===== src/rtl/pc_stack_ctrl.sv =====
`timescale 1ns/1ps
// pc_stack_ctrl: call/return sequencer in front of the 16-entry PC/flag stack.
// Turns call/irq/ret/reti requests into push/pop strobes and PC/flag reload
// strobes, and tracks occupancy with sticky overflow/underflow flags.
// Optional: define PC_STACK_CTRL_WATERMARK_EN to add the max_depth output.
//
// Handshake: a requester raises exactly one of call_req/ret_req/irq_req/
// reti_req (or several, resolved irq > call > reti > ret) and holds it until
// it sees ack high for one cycle; it drops the request on the following edge.
// Requests are only looked at while the sequencer is idle (busy=0).
module pc_stack_ctrl #(
   parameter int                  PC_WIDTH    = 8,
   parameter int                  FLAG_WIDTH  = 4,
   parameter logic [PC_WIDTH-1:0] IRQ_VECTOR  = 8'h01,
   parameter int                  STACK_DEPTH = 16
) (
   input  logic                           clk,
   input  logic                           rst_n,
   input  logic                           call_req,
   input  logic                           ret_req,
   input  logic                           irq_req,
   input  logic                           reti_req,
   input  logic [PC_WIDTH-1:0]            target_addr,
   input  logic [PC_WIDTH-1:0]            pc_in,
   input  logic [FLAG_WIDTH-1:0]          flags_in,
   input  logic                           err_clr,
   output logic                           stk_push,
   output logic                           stk_pop,
   output logic [PC_WIDTH+FLAG_WIDTH-1:0] stk_din,
   input  logic [PC_WIDTH+FLAG_WIDTH-1:0] stk_dout,
   output logic                           pc_load,
   output logic [PC_WIDTH-1:0]            pc_out,
   output logic                           flags_load,
   output logic [FLAG_WIDTH-1:0]          flags_out,
   output logic                           ack,
   output logic                           busy,
   output logic [4:0]                     depth,
   output logic                           ovf_err,
   output logic                           unf_err,
`ifdef PC_STACK_CTRL_WATERMARK_EN
   output logic [4:0]                     max_depth,
`endif
   output logic [1:0]                     dbg_state
);

   localparam int         DW   = PC_WIDTH + FLAG_WIDTH;
   localparam logic [4:0] FULL = 5'(STACK_DEPTH);

   typedef enum logic [1:0] {S_IDLE, S_PUSH, S_POP, S_RESTORE} state_t;
   typedef enum logic [1:0] {OP_CALL, OP_RET, OP_IRQ, OP_RETI} op_t;

   state_t                state, state_next;
   op_t                   op_q, op_next;
   logic [DW-1:0]         data_q;       // push payload, later the popped entry
   logic [PC_WIDTH-1:0]   target_q;
   logic [4:0]            depth_q, depth_next;
   logic                  ovf_q, unf_q;
   logic                  accept, latch_pop, ovf_set, unf_set;

   // State register; reset aborts any operation in flight.
   always_ff @(posedge clk or negedge rst_n) begin
      if (!rst_n) state <= S_IDLE;
      else        state <= state_next;
   end

   // Next-state, strobes and occupancy update.
   always_comb begin
      state_next = state;
      op_next    = op_q;
      depth_next = depth_q;
      accept     = 1'b0;
      latch_pop  = 1'b0;
      ovf_set    = 1'b0;
      unf_set    = 1'b0;
      stk_push   = 1'b0;
      stk_pop    = 1'b0;
      pc_load    = 1'b0;
      pc_out     = '0;
      flags_load = 1'b0;
      flags_out  = '0;
      ack        = 1'b0;
      case (state)
         S_IDLE: begin
            if (irq_req) begin
               op_next = OP_IRQ;  state_next = S_PUSH; accept = 1'b1;
            end else if (call_req) begin
               op_next = OP_CALL; state_next = S_PUSH; accept = 1'b1;
            end else if (reti_req) begin
               op_next = OP_RETI; state_next = S_POP;  accept = 1'b1;
            end else if (ret_req) begin
               op_next = OP_RET;  state_next = S_POP;  accept = 1'b1;
            end
         end
         S_PUSH: begin
            ack        = 1'b1;
            state_next = S_IDLE;
            if (depth_q != FULL) begin
               stk_push   = 1'b1;
               pc_load    = 1'b1;
               pc_out     = (op_q == OP_IRQ) ? IRQ_VECTOR : target_q;
               depth_next = depth_q + 5'd1;
            end else begin
               // Full stack: refuse the push so the stack pointer cannot wrap.
               ovf_set = 1'b1;
            end
         end
         S_POP: begin
            if (depth_q != 5'd0) begin
               stk_pop    = 1'b1;
               latch_pop  = 1'b1;
               depth_next = depth_q - 5'd1;
               state_next = S_RESTORE;
            end else begin
               unf_set    = 1'b1;
               ack        = 1'b1;
               state_next = S_IDLE;
            end
         end
         S_RESTORE: begin
            ack        = 1'b1;
            pc_load    = 1'b1;
            pc_out     = data_q[PC_WIDTH-1:0];
            state_next = S_IDLE;
            if (op_q == OP_RETI) begin
               flags_load = 1'b1;
               flags_out  = data_q[DW-1:PC_WIDTH];
            end
         end
         default: state_next = S_IDLE;
      endcase
   end

   // Operation registers, occupancy counter and sticky error flags.
   always_ff @(posedge clk or negedge rst_n) begin
      if (!rst_n) begin
         op_q     <= OP_CALL;
         data_q   <= '0;
         target_q <= '0;
         depth_q  <= 5'd0;
         ovf_q    <= 1'b0;
         unf_q    <= 1'b0;
      end else begin
         if (accept) begin
            op_q     <= op_next;
            data_q   <= {flags_in, pc_in};
            target_q <= target_addr;
         end else if (latch_pop) begin
            data_q <= stk_dout;
         end
         depth_q <= depth_next;
         // A new error in the same cycle as err_clr must still be recorded.
         if (ovf_set)      ovf_q <= 1'b1;
         else if (err_clr) ovf_q <= 1'b0;
         if (unf_set)      unf_q <= 1'b1;
         else if (err_clr) unf_q <= 1'b0;
      end
   end

`ifdef PC_STACK_CTRL_WATERMARK_EN
   logic [4:0] max_q;

   // High-water mark of depth, restarted from the current depth by err_clr.
   always_ff @(posedge clk or negedge rst_n) begin
      if (!rst_n)                  max_q <= 5'd0;
      else if (err_clr)            max_q <= depth_next;
      else if (depth_next > max_q) max_q <= depth_next;
   end

   assign max_depth = max_q;
`endif

   assign stk_din   = data_q;
   assign busy      = (state != S_IDLE);
   assign depth     = depth_q;
   assign ovf_err   = ovf_q;
   assign unf_err   = unf_q;
   assign dbg_state = state;

endmodule

===== config.mk =====
export PLATFORM = ihp-sg13g2
export DESIGN_NAME = pc_stack_ctrl
export DESIGN_NICKNAME = d
export VERILOG_FILES = /design/src/rtl/pc_stack_ctrl.sv
export SDC_FILE = /design/constraint.sdc
export NUM_CORES = 1
export LEC_CHECK = 0
export BUFFER_PORTS_ARGS = -buffer_cell sg13g2_buf_2
export CAP_MARGIN = 25
export CELL_PAD_IN_SITES_DETAIL_PLACEMENT = 0
export CELL_PAD_IN_SITES_GLOBAL_PLACEMENT = 2
export CORE_MARGIN = 20
export CORE_UTILIZATION = 32
export CTS_CLUSTER_SIZE = 6
export DETAILED_ROUTE_END_ITERATION = 12
export PLACE_DENSITY = 0.83
export SLEW_MARGIN = 20
export SYNTH_ARGS = -nofsm -noshare
export SYNTH_HDL_FRONTEND = slang
export SYNTH_SLANG_ARGS = --single-unit
export TNS_END_PERCENT = 5

===== constraint.sdc =====
create_clock -name clk -period 2.8 [get_ports clk]
set_input_delay 0.14 -clock clk [delete_from_list [all_inputs] [get_ports clk]]
set_output_delay 0.14 -clock clk [all_outputs]
set_load 0.02 [all_outputs]

Word level (Yosys, flattened, before mapping)
Index checks and enable logic that the tools add are counted.
{ "totals": {"regBits": 31, "latchBits": 0, "mem_bits_rw": 0, "rom_bits": 0, "in_bits": 39, "word_cells": 69, "memories": 0} }
{ "op_classes": {"add_sub_neg": 2, "n_mul": 0, "n_div": 0, "order_cmp": 0, "n_eq_ne": 9, "shift": 0, "n_mux": 40, "bitwise_logic": 0, "reduce_logical": 11} }
{ "ops": {"columns": ["operator", "count"], "rows": [
  ["$mux W12", 2],
  ["$mux W1", 18],
  ["$mux W2", 9],
  ["$mux W8", 2],
  ["$pmux W8 S2", 1],
  ["$mux W5", 2],
  ["$ne A5 B5 Y1 const B", 2],
  ["$pmux W5 S2", 1],
  ["$reduce_bool A2 Y1", 5],
  ["$eq A2 B2 Y1 const B", 4],
  ["$mux W4", 2],
  ["$pmux W2 S3", 1],
  ["$reduce_and A3 Y1", 2],
  ["$add A5 B1 Y5 const B", 1],
  ["$reduce_bool A5 Y1", 1],
  ["$sub A5 B1 Y5 const B", 1],
  ["$ne A2 B2 Y1 const B", 2],
  ["$pmux W1 S2", 2],
  ["$reduce_bool A4 Y1", 1],
  ["$eq A2 B1 Y1 const B", 1],
  ["$logic_not A2 Y1", 1],
  ["$reduce_or A2 Y1", 1]
]} }

Logic depth before layout (Yosys ltp)
Gate-level depths: netlist (run 1).
{ "logic_depth": {"word_depth": 6, "ltp_mapped": 8, "ltp_nobuf": 5} }

Worst setup path after synthesis (run 1)
OpenSTA, ideal clock, no wires.
{ "synth_path": {"kind": "register -> register", "start": "register depth_q[0], in the netlist depth[0]", "end": "register data_q[0], in the netlist stk_din[0]", "t_arrival_ns": 1.035, "slack_ns": 1.636, "path_stages_with_launch": 8, "n_path_buf": 2, "synth_period_minus_slack_ns": 1.164, "path_cell_list": "dfrbpq_1 > nor4_2 > a21o_1 > buf_8 > inv_8 > buf_16 > a21oi_1 > a22oi_1"} }
{ "synth_between": {"elab_chain_len": 4} }
{ "synth_lines": {"columns": ["element", "line_no", "text"], "rows": [
  ["from (decl)", "56", "logic [4:0] depth_q, depth_next;"],
  ["from (signal assigned)", "150", "depth_q <= depth_next;"],
  ["$reduce_bool A5 Y1", "108", "if (depth_q != 5'd0) begin"],
  ["$mux W1 (2 in series)", null, null],
  ["via stk_pop", "28", "output logic stk_pop,"],
  ["$reduce_bool A2 Y1 (no source line)", null, null],
  ["to (signal assigned)", "145", "data_q <= {flags_in, pc_in};"],
  ["to (signal assigned)", "148", "data_q <= stk_dout;"],
  ["to (decl)", "54", "logic [DW-1:0] data_q;"]
]} }
The timed path passes the listed nets, and every way through them passes these cells.
A chain may end at the register's enable or synchronous reset.

Worst setup path after layout (run 1)
{ "layout_path": {"start": "register depth_q[0], in the netlist depth[0]", "end": "output stk_pop"} }
{ "layout_between": {"elab_chain_len": 3} }
{ "layout_lines": {"columns": ["element", "line_no", "text"], "rows": [
  ["$reduce_bool A5 Y1", "108", null],
  ["$mux W1", "108", null],
  ["$mux W1", "82", "case (state)"],
  ["to (decl)", "28", null]
]} }
Every way passes these cells.

==> impl_metrics.json, run 1 <==
{
  "cp_slowest_stage_delay_ns": 0.34,
  "post_cts.resized_instances": 0,
  "maxClockFrequency_mhz": 580.3,
  "slew_headroom_pct": 84.71,
  "layout_worst_path_cycle_share_pct": 61.54,
  "finalHoldWorstSlack_ns": 0.06083,
  "netlist-cell-type-count": 30,
  "num-fill-cells": 593,
  "fanout_violations": 0,
  "finClkSkew_ns": 0.005630,
  "synth.net_count": 230,
  "layout-drive-gt1-share_pct": 31.58,
  "grt_pass1_vias": 1750,
  "metal4WireLength_um": 9,
  "cap_viol_max_count": 0,
  "area_delta_synth_final_pct": 26.12,
  "routed_wirelength_um": 7670,
  "initial_core_util_pct": 33.42,
  "mappedNetlistArea_mm2": 0.003077,
  "vdd_ir_drop_max_uv": 6251,
  "cpMostUsedCell": "sg13g2_buf_1",
  "finalNetCount": 325,
  "signal_arrival_time_at_the_worst_endpoint_ns": 1.58,
  "grt_antenna_before_repair": 0,
  "slew_violations": 0,
  "standard_cell_area_after_detailed_placement_mm2": 0.003745,
  "fp-row-count": 25,
  "post-route-min-period_ns": 1.723,
  "route.detailed.vias_per_inst": 5.439,
  "detail_route.wl_per_cell_um": 26.91,
  "worstPathMaxFanout": 8,
  "startpoint_type": "flip-flop",
  "dr_total_vias": 1550,
  "holdCritPathClass": "in -> reg",
  "num_tap_cells": 0,
  "design_area_mm2": 0.003881,
  "count_of_port_buffers_added_during_placement": 77,
  "ant_nets": 0,
  "syn_area_per_cell_um2": 16.11,
  "die_height_um": 138.1,
  "buffer_cell_driving_the_clock_tree_root": "sg13g2_buf_4",
  "numCtsBuffers": 9,
  "timing.setup.tns_ns": 0,
  "syn_inst": 191,
  "outcome": "finished clean",
  "timing_worst_slew_pin_value_ns": 0.3835,
  "cts_setup_buffers": 0,
  "detail_route.first_pass.iterations": 4,
  "power_leakage_nw": 349.7,
  "cp.buffers_inverters": 4,
  "die-area_mm2": 0.01906,
  "cts.clk_slew.worst_paths_ns": 0.04,
  "tritoncts": "done",
  "floorplan.core_area_mm2": 0.009208,
  "setup_viol": 0,
  "io_pins": 78,
  "timing.final.hold_violations": 0,
  "drt-initial-drc-count": 82,
  "insertion_delay_ns": 0.22,
  "cp-end-kind": "primary output",
  "track_usage_pct": 5.619,
  "library_cell_contributing_the_largest_single_delay_on_the_critical_path": "sg13g2_nor4_2",
  "worst_setup_slack_final_ns": 1.077,
  "first_pass_grt_wire_length_um": 11540,
  "globalRouteOverflowTotal": 0,
  "worstPathCellList": "nor4_2 > a21o_1 > inv_8 > buf_1 > buf_1 > buf_2",
  "synth_sequential_area_ratio_pct": 49.37,
  "cts-root-to-sink-buffers": 2,
  "dp_hpwl_um": 6283,
  "worstPathRequired_ns": 2.66,
  "synth.yosys.warnings": 1,
  "antenna_cells": 0,
  "cts-htree-levels": 3,
  "yosys_register_bits": 31,
  "die_x_um": 138.1,
  "metal3WireLength_um": 3719,
  "multi_input_area_mm2": 0.001265,
  "top_delay_family_on_crit_path": "buffers and inverters",
  "path_class": "reg -> out",
  "routedLengthmetal2_um": 3941,
  "dominantRegCellSynth": "sg13g2_dfrbpq_1",
  "power.total_mw": 2.094,
  "maximum_number_of_pins_on_one_net_before_global_route_repair": 9,
  "powerDensity_mw_per_mm2": 539.6,
  "pre_cts_slack_ns": 1.271,
  "finalWeightedCongestion": 0.5541,
  "ff_latch_area_mm2": 0.001519,
  "drc_errors": 0,
  "grt_setup_unrepaired": "false",
  "clock_sink_count": 31,
  "number_of_buffers_inserted_by_hold_repair_at_cts": 0
}
[registers in the layout, summed over array words and instances (netlist names)]
name,flops
stk_din,12
op_q,2
unf_err,1
dbg_state,2
target_q,8
depth,5
ovf_err,1
[metal layers]
| metal | part of all wire, % | GRT usage [%] |
|---|---|---|
| Metal2 | 51 | 12.82 |
| Metal3 | 48 | 9.943 |
| Metal4 | 0.12 | 0 |
| Metal5 | 0 | 0 |
[path summary, 6_finish.rpt]
kind	cells after the start	start	slack (ns)	endpoint
hold / removal	2	err_clr	0.06	ovf_err
setup reg to reg	7	depth[0]	1.26	stk_din[0]
max in group asynchronous	3	rst_n	2.13	target_q[4]
min in group asynchronous	1	rst_n	0.12	stk_din[7]
setup / recovery	6	depth[0]	1.08	stk_pop
hold reg to reg	2	ovf_err	0.29	ovf_err
[cell usage after synthesis (4+ instances only)]
library cell	number	area share [%]
sg13g2_and2_1	6	1.8
sg13g2_a21oi_1	19	5.6
sg13g2_nor2b_1	9	2.7
sg13g2_nand2b_1	4	1.2
sg13g2_mux2_1	7	4.1
sg13g2_inv_1	21	3.7
sg13g2_buf_1	5	1.2
sg13g2_a22oi_1	23	8.1
sg13g2_dfrbpq_1	31	49
sg13g2_nand2_1	18	4.2
sg13g2_nor2_1	14	3.3
sg13g2_o21ai_1	11	3.2
[layout make-up]
type / instances / share of cell area, %
clock buffer: 9 / 3.366
multi-input combinational: 127 / 32.59
clock inverter: 1 / 0.1403
inverter: 22 / 3.413
timing repair buffer: 95 / 21.37
sequential: 31 / 39.13
[layout by cell type, fill, tap and decap left out]
cell type,instances
sg13g2_a21o_1,1
sg13g2_buf_1,18
sg13g2_o21ai_1,11
sg13g2_nor2_2,1
sg13g2_and4_1,2
sg13g2_nor2b_1,9
sg13g2_buf_4,9
sg13g2_a21oi_1,19
sg13g2_nand3b_1,1
sg13g2_nor4_1,1
sg13g2_or2_1,1
sg13g2_nand2b_1,4
sg13g2_xnor2_1,2
sg13g2_nand3_1,2
sg13g2_nor4_2,1
sg13g2_mux2_1,7
sg13g2_a221oi_1,1
sg13g2_nor2_1,14
sg13g2_a22oi_1,23
sg13g2_inv_1,22
sg13g2_xor2_1,1
sg13g2_nand2_1,18
sg13g2_a21oi_2,1
sg13g2_and3_1,1
sg13g2_and2_1,6
sg13g2_buf_2,77
sg13g2_inv_8,1
sg13g2_dfrbpq_1,31
[metrics by stage]
step	util [%]	instances
6_report	42.15	285
3_5_place_dp	40.67	275
4_1_cts	42.15	285
2_1_floorplan	-	191
3_3_place_gp	40.67	275
5_1_grt	42.15	285
[report_power, final]
group / internal, mW / switching (mW) / total [mW]
Combinational: 0.368 / 0.518 / 0.887
Sequential: 0.880 / 0.105 / 0.986
Clock: 0.118 / 0.103 / 0.222
Total: 1.37 / 0.727 / 2.09
[cells by family after synthesis]
logic type	after synthesis	share of synthesized area, %
xor gates and xnor gates	3	1.415
muxes	7	4.129
AOI/OAI and AO/OA	56	18.31
buffers and inverters	33	9.555
DFF	31	49.37
and+or+nand+nor	61	17.22
(Power assumes the default switching activity.)
==> run 2, diff against run 1 <==
- CORE_UTILIZATION: 32 -> 27
- PLACE_DENSITY: 0.83 -> 0.75
- clock period: 2.8 -> 1.5 ns (I/O delays scaled with it)
==> run 2 against run 1 <==
  * Sequential share of layout area decreased by 0.49 points
  * Die area grew 13%
  * Wire length increased by 4.2%
  * Power increased by 88%
  * Global-route usage decreased by 0.35 points
  * Cell area increased by 1.3%
  * Non-clock buffer count up 4
  * Utilization shrank 6.0 points
  * Cell count increased by 1.4%
  * Combinational power increased by 89%
  * Clock skew fell by 0.0016 ns
  * Largest cell class unchanged
==> impl_metrics.json, run 2 (synthesized netlist as in run 1, its figures left out) <==
{
  "outcome": "finished clean",
  "grt_setup_unrepaired": "false",
  "die_height_um": 146.8,
  "worstPathMaxFanout": 8,
  "worstPathRequired_ns": 1.42,
  "cap_viol_max_count": 0,
  "layout-drive-gt1-share_pct": 32.18,
  "io_pins": 78,
  "detail_route.wl_per_cell_um": 27.65,
  "slew_headroom_pct": 89.48,
  "timing_worst_slew_pin_value_ns": 0.2637,
  "post-route-min-period_ns": 1.359,
  "layout.cells.most_common": "sg13g2_buf_2",
  "maximum_number_of_pins_on_one_net_before_global_route_repair": 9,
  "fp-row-count": 27,
  "insertion_delay_ns": 0.22,
  "pre_cts_slack_ns": 0.2191,
  "drc_errors": 0,
  "finalNetCount": 329,
  "detail_route.first_pass.iterations": 4,
  "largest_register_ffs": 12,
  "holdCritPathClass": "in -> reg",
  "utilization_pct": 36.14,
  "drt-initial-drc-count": 65,
  "ant_nets": 0,
  "routed_wirelength_um": 7992,
  "slew_violations": 0,
  "finalWeightedCongestion": 0.5635,
  "metal3WireLength_um": 4036,
  "cts-root-to-sink-buffers": 2,
  "routedLengthmetal2_um": 3942,
  "cts.clk_slew.worst_paths_ns": 0.04,
  "track_usage_pct": 5.270,
  "num_tap_cells": 0,
  "vdd_ir_drop_max_uv": 7133,
  "powerDensity_mw_per_mm2": 1003,
  "area_delta_synth_final_pct": 27.71,
  "globalRouteOverflowTotal": 0,
  "power_leakage_nw": 450.5,
  "finClkSkew_ns": 0.003991,
  "ff_latch_area_mm2": 0.001519,
  "maxClockFrequency_mhz": 735.6,
  "path_class": "reg -> out",
  "timing.setup.tns_ns": 0,
  "dp_cells": 277,
  "startpoint_type": "flip-flop",
  "first_pass_grt_wire_length_um": 12280,
  "setup_viol": 0,
  "route.detailed.vias_per_inst": 5.540,
  "worst_setup_slack_final_ns": 0.1406,
  "grt_antenna_before_repair": 0,
  "dr_total_vias": 1601,
  "grt_pass1_vias": 1829,
  "rr_worst_depth": 5,
  "tritoncts": "done",
  "metal4WireLength_um": 13,
  "floorplan.core_area_mm2": 0.01088,
  "count_of_port_buffers_added_during_placement": 77,
  "multi_input_area_mm2": 0.001265,
  "clock_sink_count": 31,
  "cp-end-kind": "primary output",
  "num-fill-cells": 738,
  "buffer_cell_driving_the_clock_tree_root": "sg13g2_buf_4",
  "antenna_cells": 0,
  "dp_hpwl_um": 6524,
  "highest_layer": "Metal4",
  "timing.final.hold_violations": 0,
  "min_path_cells": 3,
  "layout_worst_path_cycle_share_pct": 90.62,
  "die-area_mm2": 0.02154,
  "die_x_um": 146.8,
  "numCtsBuffers": 9,
  "final-instance-count-excl-fill": 289,
  "signal_arrival_time_at_the_worst_endpoint_ns": 1.28,
  "mostFrequentLayoutCells": "sg13g2_buf_2, sg13g2_dfrbpq_1, sg13g2_a22oi_1",
  "fanout_violations": 0,
  "initial_core_util_pct": 28.29,
  "cts-htree-levels": 3
}
-- run 2: cell types whose count changed in the layout (fill, tap and decap cells not counted), sizes merged --
| cell | change |
|---|---|
| buf | +3 |
| dlygate4sd3 | +1 |
-- run 2: worst paths after layout --
kind	startpoint	end	slack (ns)
worst min register to register	ovf_err	ovf_err	0.29
worst max-delay path	depth[0]	pc_out[4]	0.14
min in group asynchronous	rst_n	stk_din[2]	0.09
worst min-delay path	pc_in[2]	stk_din[2]	0.02
max in group asynchronous	rst_n	stk_din[11]	1.10
worst max register to register	depth[0]	stk_din[8]	0.24
-- run 2: cell type report --
type / count / share of cell area (%)
clock buffer: 9 / 3.324
clock inverter: 1 / 0.1385
inverter: 22 / 3.370
multi-input combinational: 127 / 32.18
sequential: 31 / 38.64
timing repair buffer: 99 / 22.35
-- run 2: power by group --
group | switching, mW | total (mW) | internal (mW)
clock network | 0.194 | 0.416 | 0.221
registers | 0.204 | 1.85 | 1.64
logic | 0.965 | 1.68 | 0.716
-- run 2: timing repair --
action / in CTS / in global routing
setup buffers: 0 / 1
endpoints found under the hold margin: 1 / 0
hold buffers: 1 / 0
resized for setup: 0 / 2
setup endpoints to repair: 0 / 7
-- run 2: through the flow --
stage	hold slack, ns	total power [mW]	cell area (µm²)
floorplan	0.1562	2.955	3077
global placement	0.2269	3.551	3759
detailed placement	0.2266	3.556	3759
CTS	0.01791	3.980	3912
global route	0.002517	4.221	3930
finish	0.02347	3.943	3930
-- run 2: per-layer routing --
metal | GRT usage, % | vias to the layer above
Metal5 | 0 | -
Metal4 | 0 | 0
Metal1 | - | 874
Metal3 | 9.353 | 8
Metal2 | 12.01 | 719
-- run 2: critical path: stages (launching register included) --
cell and delay [ns]:
sg13g2_dfrbpq_1 0.25, sg13g2_nor4_2 0.18, sg13g2_buf_1 0.18, sg13g2_a22oi_1 0.09
sg13g2_buf_4 0.12, sg13g2_a22oi_1 0.09, sg13g2_nor2_1 0.05, sg13g2_buf_2 0.11
==> run 3, diff against run 2 <==
- CORE_UTILIZATION: 27 -> 30
- MAX_ROUTING_LAYER: unset -> Metal4
- PLACE_DENSITY: 0.75 -> 0.79
- clock period: 1.5 -> 1.45 ns (I/O delays scaled with it)
==> run 3 against run 2 <==
  * Utilization increased by 3.8 points
  * Cell area increased by 0.78%
  * Global-route usage up 2.5 points
  * Clock skew shrank 0.0014 ns
  * Register-to-register slack hardly changed
  * Critical path depth unchanged
  * Hold slack got worse by 0.0022 ns
  * Via count increased by 1.5%
  * Largest power group unchanged
==> impl_metrics.json, run 3 (synthesized netlist as in run 1, its figures left out) <==
{
  "grt_antenna_before_repair": 0,
  "grt_setup_unrepaired": "false",
  "die-area_mm2": 0.01996,
  "standard_cell_area_after_detailed_placement_mm2": 0.003783,
  "grt_pass1_vias": 1739,
  "route.detailed.vias_per_inst": 5.546,
  "vdd_ir_drop_max_uv": 10750,
  "signal_arrival_time_at_the_worst_endpoint_ns": 1.27,
  "numCtsBuffers": 9,
  "slew_violations": 0,
  "hold-path-endpoint": "target_q[0]",
  "routed_wirelength_um": 7889,
  "top_delay_family_on_crit_path": "buffers and inverters",
  "worstReg2RegEnd": "stk_din[0]",
  "dp_hpwl_um": 6353,
  "cts-root-to-sink-buffers": 2,
  "layout_worst_path_cycle_share_pct": 92.39,
  "floorplan.core_area_mm2": 0.009907,
  "die_x_um": 141.3,
  "initial_core_util_pct": 31.06,
  "largest_register_ffs": 12,
  "setup_viol": 0,
  "die_height_um": 141.3,
  "worstPathMaxFanout": 7,
  "post-route-min-period_ns": 1.340,
  "layout.cells.most_common": "sg13g2_buf_2",
  "tritoncts": "done",
  "timing.final.hold_violations": 0,
  "worstPathCellList": "nor4_2 > buf_1 > a22oi_1 > buf_4 > a22oi_1 > nor2_1 > buf_2",
  "antenna_cells": 0,
  "area_delta_synth_final_pct": 28.71,
  "num-fill-cells": 663,
  "startpoint_type": "flip-flop",
  "io_pins": 78,
  "path_class": "reg -> out",
  "finalWeightedCongestion": 0.6973,
  "multi_input_area_mm2": 0.001265,
  "min-delay-start": "target_addr[0]",
  "finClkSkew_ns": 0.002570,
  "insertion_delay_ns": 0.22,
  "worstPathRequired_ns": 1.38,
  "count_of_port_buffers_added_during_placement": 77,
  "clock_sink_count": 31,
  "cts-htree-levels": 3,
  "track_usage_pct": 7.818,
  "start_of_the_worst_register_to_register_path": "depth[2]",
  "maxClockFrequency_mhz": 746.4,
  "design_area_mm2": 0.003961,
  "detail_route.wl_per_cell_um": 26.92,
  "drc_errors": 0,
  "min_path_cells": 3,
  "ff_latch_area_mm2": 0.001519,
  "metal3WireLength_um": 3922,
  "num_tap_cells": 0,
  "cp.buffers_inverters": 3,
  "ant_nets": 0,
  "powerDensity_mw_per_mm2": 1034,
  "routedLengthmetal2_um": 3873,
  "reg2reg_slack_ns": 0.24,
  "timing_worst_slew_pin_value_ns": 0.2518,
  "layout-drive-gt1-share_pct": 32.08,
  "dr_total_vias": 1625,
  "outcome": "finished clean",
  "cp_slowest_stage_delay_ns": 0.23,
  "cap_viol_max_count": 0,
  "slew_headroom_pct": 89.96,
  "power_leakage_nw": 387.7,
  "cp-end-kind": "primary output",
  "library_cell_contributing_the_largest_single_delay_on_the_critical_path": "sg13g2_dfrbpq_1",
  "holdCritPathClass": "in -> reg",
  "cts.clk_slew.worst_paths_ns": 0.04,
  "highest_layer": "Metal4",
  "fanout_violations": 0,
  "globalRouteOverflowTotal": 0,
  "drt-initial-drc-count": 76,
  "fp-row-count": 26,
  "mostFrequentLayoutCells": "sg13g2_buf_2, sg13g2_dfrbpq_1, sg13g2_a22oi_1",
  "detail_route.first_pass.iterations": 4,
  "metal4WireLength_um": 94,
  "maximum_number_of_pins_on_one_net_before_global_route_repair": 9,
  "rr_worst_depth": 5,
  "buffer_cell_driving_the_clock_tree_root": "sg13g2_buf_4",
  "cpMostUsedCell": "sg13g2_a22oi_1",
  "first_pass_grt_wire_length_um": 11900,
  "timing.setup.tns_ns": 0,
  "finalNetCount": 333
}
==> run 3: cell count changes in the layout (fill, tap and decap cells not counted), sizes merged <==
cell / previous run / this run
buf: 107 / 111
==> run 3: area by class of cell <==
| class | instances | share of cell area, % |
|---|---|---|
| clock inverters | 1 | 0.1374 |
| flip-flops and latches | 31 | 38.34 |
| clock buffers | 9 | 3.298 |
| inverters | 22 | 3.344 |
| repair buffers | 103 | 22.95 |
| multi-input cells | 127 | 31.93 |
==> run 3: metrics by stage <==
stage                     hold slack [ns]  setup slack, ns  util [%]  power, mW  std cells
after floorplan                    0.1537           0.2864         -      3.057        191
after global placement             0.2272           0.2341     38.19      3.668        280
after detailed placement           0.2270           0.2147     38.19      3.679        280
after CTS                         0.01254          0.02057     39.95      4.141        293
after global routing             0.008312         0.007460     39.98      4.372        293
final                             0.02124           0.1103     39.98      4.097        293
==> run 3: per-layer routing <==
metal | vias to the layer above | global-route usage [%]
Metal5 | - | -
Metal4 | 0 | 0
Metal3 | 21 | 9.900
Metal2 | 723 | 12.86
Metal1 | 881 | -
==> run 3: how the worst max path moves through the flow <==
| stage | start | cells past startpoint | end |
|---|---|---|---|
| after global routing | depth[2] | 7 | pc_out[4] |
| after CTS | dbg_state[1] | 7 | pc_out[5] |
| after detailed placement | depth[2] | 6 | pc_out[4] |
| after global placement | depth[2] | 6 | pc_out[4] |
| after floorplan | depth[0] | 7 | stk_din[0] |
| final | depth[2] | 7 | pc_out[5] |
==> run 3: worst register-to-register path: stages (launching register included) <==
cell	delay, ns
sg13g2_dfrbpq_1	0.23
sg13g2_nor4_2	0.17
sg13g2_a21o_1	0.27
sg13g2_buf_1	0.23
sg13g2_nand2_1	0.09
sg13g2_a22oi_1	0.09
==> run 3: power breakdown <==
group	total [mW]	internal, mW	switching, mW
logic	1.77	0.756	1.02
clock network	0.422	0.228	0.193
registers	1.90	1.70	0.200
total	4.10	2.68	1.41
==> run 3: timing repair <==
action | in CTS | in global routing
hold buffers | 1 | 0
pin swaps | 1 | 0
setup endpoints to repair | 7 | 5
endpoints found under the hold margin | 1 | 0
setup buffers | 2 | 0
resized for setup | 0 | 2
